==> src/rtl/apb_pkg.sv <==
// Shared definitions for the round-robin APB master.
//   apb_state_e : APB master sequencing states (IDLE, SETUP, ACCESS)
//   APB_AW      : default APB address width (8-entry register file)
//   APB_DW      : default APB data width
package apb_pkg;

  typedef enum logic [1:0] {
    IDLE   = 2'd0,
    SETUP  = 2'd1,
    ACCESS = 2'd2
  } apb_state_e;

  localparam int APB_AW = 3;
  localparam int APB_DW = 8;

endpackage

==> src/rtl/rr_arbiter.sv <==
// Combinational round-robin picker.
// Ports:
//   req    in  NREQ           request vector
//   ptr    in  $clog2(NREQ)   index searched first; the search wraps modulo NREQ
//   grant  out NREQ           one-hot grant, zero when req is zero
//   winner out $clog2(NREQ)   encoded index of the granted bit (0 when none)
module rr_arbiter #(
  parameter int NREQ = 2
) (
  input  logic [NREQ-1:0]         req,
  input  logic [$clog2(NREQ)-1:0] ptr,
  output logic [NREQ-1:0]         grant,
  output logic [$clog2(NREQ)-1:0] winner
);

  localparam int PW = $clog2(NREQ);

  logic          found;
  logic [PW-1:0] idx;

  // Walk the requesters starting at ptr; the first set bit wins.
  always_comb begin
    grant  = '0;
    winner = '0;
    found  = 1'b0;
    idx    = '0;
    for (int i = 0; i < NREQ; i++) begin
      idx = PW'((int'(ptr) + i) % NREQ);
      if (!found && req[idx]) begin
        found      = 1'b1;
        grant[idx] = 1'b1;
        winner     = idx;
      end
    end
  end

endmodule

==> src/rtl/apb_rr_master.sv <==
// Round-robin arbitrating APB master: shares one APB slave among NREQ local
// requesters, sequences SETUP/ACCESS, and returns read data and error status
// with a one-cycle done pulse. A wait-state timeout forces an error
// completion if the slave never raises pready.
// Ports:
//   pclk, preset_n          clock, asynchronous active-low reset
//   req/req_write           per-requester request and direction (1=write)
//   req_addr/req_wdata      packed per-requester address / write data
//   done                    one-cycle, one-hot completion pulse
//   rsp_rdata/rsp_err       read data of last read / error of last transfer
//   psel..pwdata            APB master outputs (all registered)
//   pready/prdata/pslverr   APB slave response
//
// Requester handshake: a requester raises req[i] with its command fields
// stable and holds it until it sees done[i]. done[i] is the acknowledge; in
// the cycle done[i] is high the requester is masked from arbitration, so it
// may either drop req[i] or keep it high to issue its next command. Dropping
// req[i] before it is granted simply withdraws the request. Once granted the
// transfer runs to completion even if req[i] falls.
module apb_rr_master
  import apb_pkg::*;
#(
  parameter int NREQ    = 2,
  parameter int AW      = APB_AW,
  parameter int DW      = APB_DW,
  parameter int TIMEOUT = 15
) (
  input  logic             pclk,
  input  logic             preset_n,
  input  logic [NREQ-1:0]  req,
  input  logic [NREQ-1:0]  req_write,
  input  logic [NREQ*AW-1:0] req_addr,
  input  logic [NREQ*DW-1:0] req_wdata,
  output logic [NREQ-1:0]  done,
  output logic [DW-1:0]    rsp_rdata,
  output logic             rsp_err,
  output logic             psel,
  output logic             penable,
  output logic             pwrite,
  output logic [AW-1:0]    paddr,
  output logic [DW-1:0]    pwdata,
  input  logic             pready,
  input  logic [DW-1:0]    prdata,
  input  logic             pslverr
);

  localparam int PW = $clog2(NREQ);
  localparam int CW = $clog2(TIMEOUT + 1);

  apb_state_e    state;
  logic [PW-1:0] ptr;
  logic [PW-1:0] win_q;
  logic [CW-1:0] tcnt;
  logic [CW-1:0] tcnt_nxt;
  logic          timeout_hit;

  logic [NREQ-1:0] eligible;
  logic [NREQ-1:0] grant;
  logic [PW-1:0]   win_idx;

  // The requester currently being acknowledged must not win again in the
  // same cycle, otherwise a held req would be serviced twice for one command.
  assign eligible = req & ~done;

  assign tcnt_nxt    = tcnt + CW'(1);
  assign timeout_hit = (tcnt_nxt == CW'(TIMEOUT));

  rr_arbiter #(
    .NREQ (NREQ)
  ) u_arb (
    .req    (eligible),
    .ptr    (ptr),
    .grant  (grant),
    .winner (win_idx)
  );

  always_ff @(posedge pclk or negedge preset_n) begin
    if (!preset_n) begin
      state     <= IDLE;
      ptr       <= '0;
      win_q     <= '0;
      tcnt      <= '0;
      done      <= '0;
      rsp_rdata <= '0;
      rsp_err   <= 1'b0;
      psel      <= 1'b0;
      penable   <= 1'b0;
      pwrite    <= 1'b0;
      paddr     <= '0;
      pwdata    <= '0;
    end else begin
      done <= '0;
      case (state)
        IDLE: begin
          if (|grant) begin
            win_q   <= win_idx;
            pwrite  <= req_write[win_idx];
            paddr   <= req_addr[int'(win_idx)*AW +: AW];
            pwdata  <= req_wdata[int'(win_idx)*DW +: DW];
            psel    <= 1'b1;
            penable <= 1'b0;
            state   <= SETUP;
          end
        end

        SETUP: begin
          penable <= 1'b1;
          tcnt    <= '0;
          state   <= ACCESS;
        end

        ACCESS: begin
          // A slave response in the final allowed cycle still counts as a
          // normal completion; the timeout only fires on pready=0.
          if (pready || timeout_hit) begin
            psel        <= 1'b0;
            penable     <= 1'b0;
            done[win_q] <= 1'b1;
            ptr         <= (win_q == PW'(NREQ - 1)) ? '0 : win_q + PW'(1);
            state       <= IDLE;
            if (pready) begin
              rsp_err <= pslverr;
              if (!pwrite) rsp_rdata <= prdata;
            end else begin
              rsp_err <= 1'b1;
              if (!pwrite) rsp_rdata <= '0;
            end
          end
          if (!pready) tcnt <= tcnt_nxt;
        end

        default: begin
          psel    <= 1'b0;
          penable <= 1'b0;
          state   <= IDLE;
        end
      endcase
    end
  end

endmodule
==> config.mk <==
export PLATFORM = ihp-sg13g2
export DESIGN_NAME = apb_rr_master
export DESIGN_NICKNAME = d
export VERILOG_FILES = /design/src/rtl/apb_pkg.sv /design/src/rtl/rr_arbiter.sv /design/src/rtl/apb_rr_master.sv
export SDC_FILE = /design/constraint.sdc
export NUM_CORES = 1
export LEC_CHECK = 0
export ABC_AREA = 1
export BUFFER_PORTS_ARGS = -buffer_cell sg13g2_buf_2
export CAP_MARGIN = 20
export CORE_AREA = 20 20 97 100
export DETAILED_ROUTE_END_ITERATION = 8
export DIE_AREA = 0 0 117 120
export PLACE_DENSITY = 0.85
export SLEW_MARGIN = 0
export SYNTH_ARGS = -nofsm -noshare
export SYNTH_HDL_FRONTEND = slang
export SYNTH_HIERARCHICAL = 1
export SYNTH_SLANG_ARGS = --single-unit
==> constraint.sdc <==
create_clock -name pclk -period 1.17 [get_ports pclk]
set_input_delay 0.1755 -clock pclk [delete_from_list [all_inputs] [get_ports pclk]]
set_output_delay 0.1755 -clock pclk [all_outputs]
set_load 0.01 [all_outputs]
==> results.json, run 1 <==
{
  "synthesis.area_mm2": 0.00286,
  "dieArea_mm2": 0.0140,
  "synthTopCellsByArea": "dfrbpq_1 (55%), o21ai_1 (8.6%), nand2_2 (8.0%)",
  "die_w_um": 117,
  "post-route-util_pct": 61.6,
  "worstPathRequired_ns": 1.24,
  "metal2_usage_pct": 14.6,
  "grt_use_total_pct": 5.91,
  "final_common_cell": "buf_2",
  "die_h_um": 120,
  "fin_crit_ns": 1.07,
  "final_cell_mix": "buf_2 (66), dfrbpq_1 (32), o21ai_1 (27)",
  "seq_area_frac_synth_pct": 54.9,
  "outcome": "finished clean",
  "tns_ns": 0,
  "grt_busiest_layer": "Metal2",
  "syn_avg_cell_area_um2": 16.9,
  "grtUsagemetal4_pct": 0,
  "dr.pass1.iters": 4,
  "insertion_delay_ns": 0.21,
  "diodes": 0,
  "cts_sinks": 32,
  "synth-simple-area-share_pct": 25.7,
  "taps": 0,
  "drv_fanout": 0,
  "drt-vias-per-instance": 5.30,
  "synthCells": 169,
  "setup_viol_count_final": 0,
  "clk_pin_slew_ns": 0.04,
  "post-cts-setup-buffers": 0,
  "max_slew_margin_pct": 90.6,
  "use_metal3_pct": 9.71,
  "grt_overflow_total": 0,
  "hold_viol": 0,
  "drt_iter0_markers": 64,
  "cts_root_buffer": "buf_4",
  "netlist.area_leader.share_pct": 54.9,
  "ir_drop_mv": 4.91,
  "cp-end-kind": "flip-flop",
  "placed_area_mm2": 0.00344,
  "n_fill_cell": 320,
  "rows": 20,
  "pin_count": 63,
  "wirelength_um": 5840,
  "fin_area_mm2": 0.00358,
  "place.gp.congestion": 0.539,
  "cts_resized": 0,
  "muxShareOfSynthArea_pct": 0,
  "worst_pin_slew_ns": 0.236,
  "synth-xor-area-share_pct": 0,
  "max_freq_ghz": 0.934,
  "hold_buffers": 0,
  "wl_per_cell_um": 23.6,
  "vias": 1314,
  "grt_pass1_vias": 1347,
  "area_delta_synth_final_pct": 25.1,
  "grt_max_degree": 9,
  "cts_max_level": 3,
  "synth_cell_types": 19,
  "antenna_found_initial": 0,
  "setup.worst_path.class": "flip-flop to flip-flop",
  "dpl.hpwl_um": 4810,
  "powerDensity_mw_per_mm2": 1140,
  "port_buffers": 62,
  "clockBufferDepth": 2,
  "start_util_pct": 49.2,
  "cts_buffers": 9,
  "p_leak_nw": 159,
  "synth_comb_area_leader": "simple AND/OR/NAND/NOR gates",
  "finClkSkew_ns": 0.00472,
  "drive_above_1_share_pct": 45.2,
  "drv_cap": 0,
  "ys_ff_latch": 32,
  "finalCritPeriodShare_pct": 91.5,
  "core-area_mm2": 0.00581,
  "yosys.area.top_type": "dfrbpq_1",
  "synthesis.nets": 207,
  "totalPowerFinal_mw": 4.08,
  "synth_compound_area_share_pct": 11.5,
  "cts_tree": "built",
  "worstHoldPathType": "input pin to flip-flop",
  "crit_arrival_ns": 1.14,
  "nets": 288,
  "grt_pass1_wl_um": 8910,
  "rsz0062_at_grt": "false",
  "ant_nets": 0,
  "yosysWarnings": 4,
  "cp-start-kind": "flip-flop",
  "drc_errors": 0,
  "crit_fanout": 8,
  "drv_slew": 0
}
## cells in the mapped netlist
library cell and instances:
a21oi_1 6, a21oi_2 2, buf_1 1, buf_2 2, buf_4 2, buf_8 3, dfrbpq_1 32, inv_1 6
inv_2 5, inv_4 3, nand2_1 22, nand2_2 21, nand2b_1 13, nand3_1 4, nand4_1 8, nor2_1 5
nor2_2 3, nor2b_1 4, o21ai_1 27
## final timing paths
path | slack, ns | to | startpoint | cells past startpoint
max in group asynchronous | 0.68 | rsp_rdata[0] | preset_n | 2
max | 0.1 | pwdata[7] | done[1] | 7
min reg2reg | 0.27 | done[0] | win_q | 1
min | 0.15 | rsp_rdata[5] | prdata[5] | 3
min in group asynchronous | 0.19 | paddr[2] | preset_n | 1
max reg2reg | 0.1 | pwdata[7] | done[1] | 7
## routing by layer
metal / part of all wire (%) / routed length [um]
Metal2: 51 / 2960
Metal3: 47 / 2730
Metal4: 2.6 / 152
Metal5: 0 / 0
## worst max-delay path, cell delays in order (launching register included)
cell and delay [ns]:
dfrbpq_1 0.19, nor2b_1 0.13, a21oi_2 0.10, o21ai_1 0.12, buf_2 0.16, buf_4 0.14
nand2_1 0.06, o21ai_1 0.05
## area by class of cell
class                           count  area [um2]  share of cell area [%]
Timing Repair Buffer               78         709                    19.8
Inverter                           14         102                    2.84
Sequential cell                    32        1570                    43.8
Clock buffer                        9         131                    3.65
Multi-Input combinational cell    115        1070                    29.8
## kinds of logic (layout without fill, tap and decap cells)
kind of cell	after synthesis	in the layout
AO/OA/AOI/OAI	35	35
buffers and inverters	22	101
flip-flops	32	32
AND/OR/NAND/NOR	80	80
## sequential cells by signal (all words and copies together) (netlist names)
signal / flops
state: 1
tcnt: 4
rsp_rdata: 8
pwrite: 1
win_q: 1
pwdata: 8
psel: 1
ptr: 1
penable: 1
done: 2
paddr: 3
rsp_err: 1
## report_power, final
group | total [mW] | switching, mW | internal (mW)
Clock | 0.519 | 0.238 | 0.281
Combinational | 1.23 | 0.666 | 0.561
Sequential | 2.33 | 0.200 | 2.13
Total | 4.08 | 1.10 | 2.97
## stage by stage
step / setup slack (ns) / hold slack [ns] / instances
finish: 0.0995 / 0.153 / 248
global route: 0.0282 / 0.139 / 248
CTS: 0.0732 / 0.144 / 248
detailed placement: 0.0286 / 0.268 / 239
global placement: 0.0922 / 0.254 / 239
floorplan: 0.188 / 0.242 / 169
No activity file was read; power rests on OpenSTA's default activity.
==> run 2: changes to the inputs <==
- ABC_AREA: 1 -> 0
==> results.json, run 2 <==
{
  "dp.cells": 240,
  "pin_count": 63,
  "drv_cap": 0,
  "crit_start": "done[0]",
  "setup.worst_path.class": "flip-flop to flip-flop",
  "yosys.area.top_type": "dfrbpq_1",
  "dpl.hpwl_um": 4670,
  "setup_viol_count_final": 0,
  "reg2reg_from": "done[0]",
  "area_delta_synth_final_pct": 24.2,
  "ant_nets": 0,
  "hold_ws_ns": 0.116,
  "vias": 1338,
  "fin_crit_ns": 1.08,
  "nets": 289,
  "rows": 20,
  "drv_fanout": 0,
  "max_slew_margin_pct": 89.3,
  "max_freq_ghz": 0.928,
  "switching_share_pct": 25.3,
  "insertion_delay_ns": 0.22,
  "crit_fanout": 8,
  "diodes": 0,
  "worst_pin_slew_ns": 0.269,
  "internal-power_mw": 2.93,
  "synthCells": 168,
  "start_util_pct": 48.6,
  "ir_drop_mv": 8.87,
  "synthTopCellsByCount": "dfrbpq_1 (32), a21oi_1 (29), nor2_1 (17), o21ai_1 (16), nor2b_1 (15)",
  "totalPowerFinal_mw": 3.92,
  "cts_tree": "built",
  "crit_chain": "nor2b_1 -> nand2b_1 -> and2_1 -> buf_1 -> buf_1 -> buf_2 -> buf_1 -> a21oi_1 -> a21oi_1",
  "hold_depth": 3,
  "place.gp.congestion": 0.566,
  "synthTopCellsByArea": "dfrbpq_1 (56%), a21oi_1 (9.3%), o21ai_1 (5.1%)",
  "synth_cell_types": 24,
  "grt_use_total_pct": 5.72,
  "clockPowerShare_pct": 13.2,
  "taps": 0,
  "holdPathEnd": "rsp_rdata[3]",
  "grt_overflow_total": 0,
  "grt_max_degree": 9,
  "drc_errors": 0,
  "cp-end-kind": "flip-flop",
  "r2r-end": "pwdata[2]",
  "drt_iter0_markers": 62,
  "die_w_um": 117,
  "cts_root_buffer": "buf_4",
  "syn_avg_cell_area_um2": 16.8,
  "final_common_cell": "buf_2",
  "powerDensity_mw_per_mm2": 1120,
  "synth_ff_type": "dfrbpq_1",
  "yosysMostFrequentCell": "dfrbpq_1",
  "p_seq_share_pct": 58.4,
  "crit_arrival_ns": 1.17,
  "finalCritPeriodShare_pct": 92.1,
  "cpLargestDelayFamily": "buffers and inverters",
  "hold_start": "prdata[3]",
  "worstHoldPathType": "input pin to flip-flop",
  "p_leak_nw": 160,
  "dieArea_mm2": 0.0140,
  "cp.buffers_inverters": 4,
  "synthesis.area_mm2": 0.00282,
  "port_buffers": 62,
  "hold_viol": 0,
  "netlist.area_leader.share_pct": 55.6,
  "slowest_stage": "dfrbpq_1",
  "antenna_found_initial": 0,
  "drt-vias-per-instance": 5.37,
  "cp_common_cell": "buf_1",
  "rsz0062_at_grt": "false",
  "clockBufferDepth": 2,
  "max_stage_delay_ns": 0.18,
  "seq_area_frac_synth_pct": 55.6,
  "cts_sinks": 32,
  "synthesis.nets": 206,
  "yosysWarnings": 4,
  "rr_worst_depth": 9,
  "ys_ff_latch": 32,
  "clk_pin_slew_ns": 0.04,
  "outcome": "finished clean",
  "wirelength_um": 5660,
  "p_comb_share_pct": 28.4,
  "hold_buffers": 0,
  "cts_buffers": 9,
  "path_depth": 9,
  "finClkSkew_ns": 0.00456,
  "cts_max_level": 3,
  "grt_pass1_vias": 1370,
  "core-area_mm2": 0.00581,
  "final_cell_mix": "buf_2 (65), dfrbpq_1 (32), a21oi_1 (29)",
  "die_h_um": 120,
  "dr.pass1.iters": 4,
  "reg.largest.list": "pwdata: 8 flops, rsp_rdata: 8 flops, tcnt: 4 flops",
  "worstPathRequired_ns": 1.26,
  "drive_above_1_share_pct": 32.9,
  "wl_per_cell_um": 22.7,
  "drv_slew": 0,
  "cp-start-kind": "flip-flop",
  "final_cell_count_no_fill": 249,
  "grt_pass1_wl_um": 8560,
  "rrSetupSlack_ns": 0.09,
  "p_sw_mw": 0.994
}
==> run 2: changes by cell type after synthesis, sizes merged, moves of 2 or more <==
cell | previous run | this run
a21oi | 8 | 29
and2 | 0 | 3
nand2 | 43 | 13
nand2b | 13 | 5
nand4 | 8 | 0
nor2 | 8 | 18
nor2b | 4 | 15
nor3 | 0 | 4
o21ai | 27 | 16
or2 | 0 | 2
==> run 2: cell type report <==
cell class,instances,area [um2]
Sequential cell,32,1570
Inverter,14,76.2
Fill cell,331,2300
Multi-Input combinational cell,113,1020
Timing Repair Buffer,81,713
Clock buffer,9,131
==> run 2: logic make-up (layout without fill, tap and decap cells) <==
kind of cell	Yosys count	in the layout	synth area share [%]
AO/OA/AOI/OAI	46	46	14.9
multiplexers	1	1	0.643
AND/OR/NAND/NOR	66	66	20.5
buffers and inverters	23	104	8.36
flip-flops	32	32	55.6
==> run 2: metrics by stage <==
stage                     setup TNS [ns]  util [%]  worst slack [ns]  area [um2]
final                                  0      60.4            0.0925        3510
after global routing                   0      60.4            0.0277        3510
after CTS                              0      60.3            0.0689        3500
after detailed placement         -0.0252      58.1           -0.0196        3370
after global placement                 0      58.0            0.0758        3370
after floorplan                        0         -             0.216        2820
==> run 2: worst max path at each step <==
stage / to
finish: pwdata[2]
detailed placement: pwdata[2]
floorplan: paddr[0]
global route: paddr[0]
global placement: paddr[1]
CTS: pwdata[2]
==> run 2: routing by layer <==
metal | vias to the layer above | track usage [%] | wire length [um]
Metal5 | - | 0 | 0
Metal1 | 736 | - | -
Metal2 | 594 | 13.3 | 2890
Metal4 | 0 | 0 | 26
Metal3 | 8 | 10.0 | 2740
==> run 2: tightest hold or removal path, delay by kind of cell <==
| kind | cells | cell delay (ns) |
|---|---|---|
| buf+inv | 1 | 0.06 |
| compound gates | 1 | 0.04 |
| simple gates | 1 | 0.03 |
==> run 2: repair_timing <==
item	in CTS	in global routing
setup buffers	0	0
resized for setup	0	1
endpoints found under the setup margin	0	1
==> run 2: power by group through the flow <==
stage          clock, mW  sequential [mW]  combinational, mW
3_5_place_dp           0             2.31               1.13
6_report           0.518             2.29               1.11
3_3_place_gp           0             2.30               1.09
5_1_grt            0.572             2.33               1.24
2_1_floorplan          0             2.37              0.643
4_1_cts            0.528             2.30               1.13
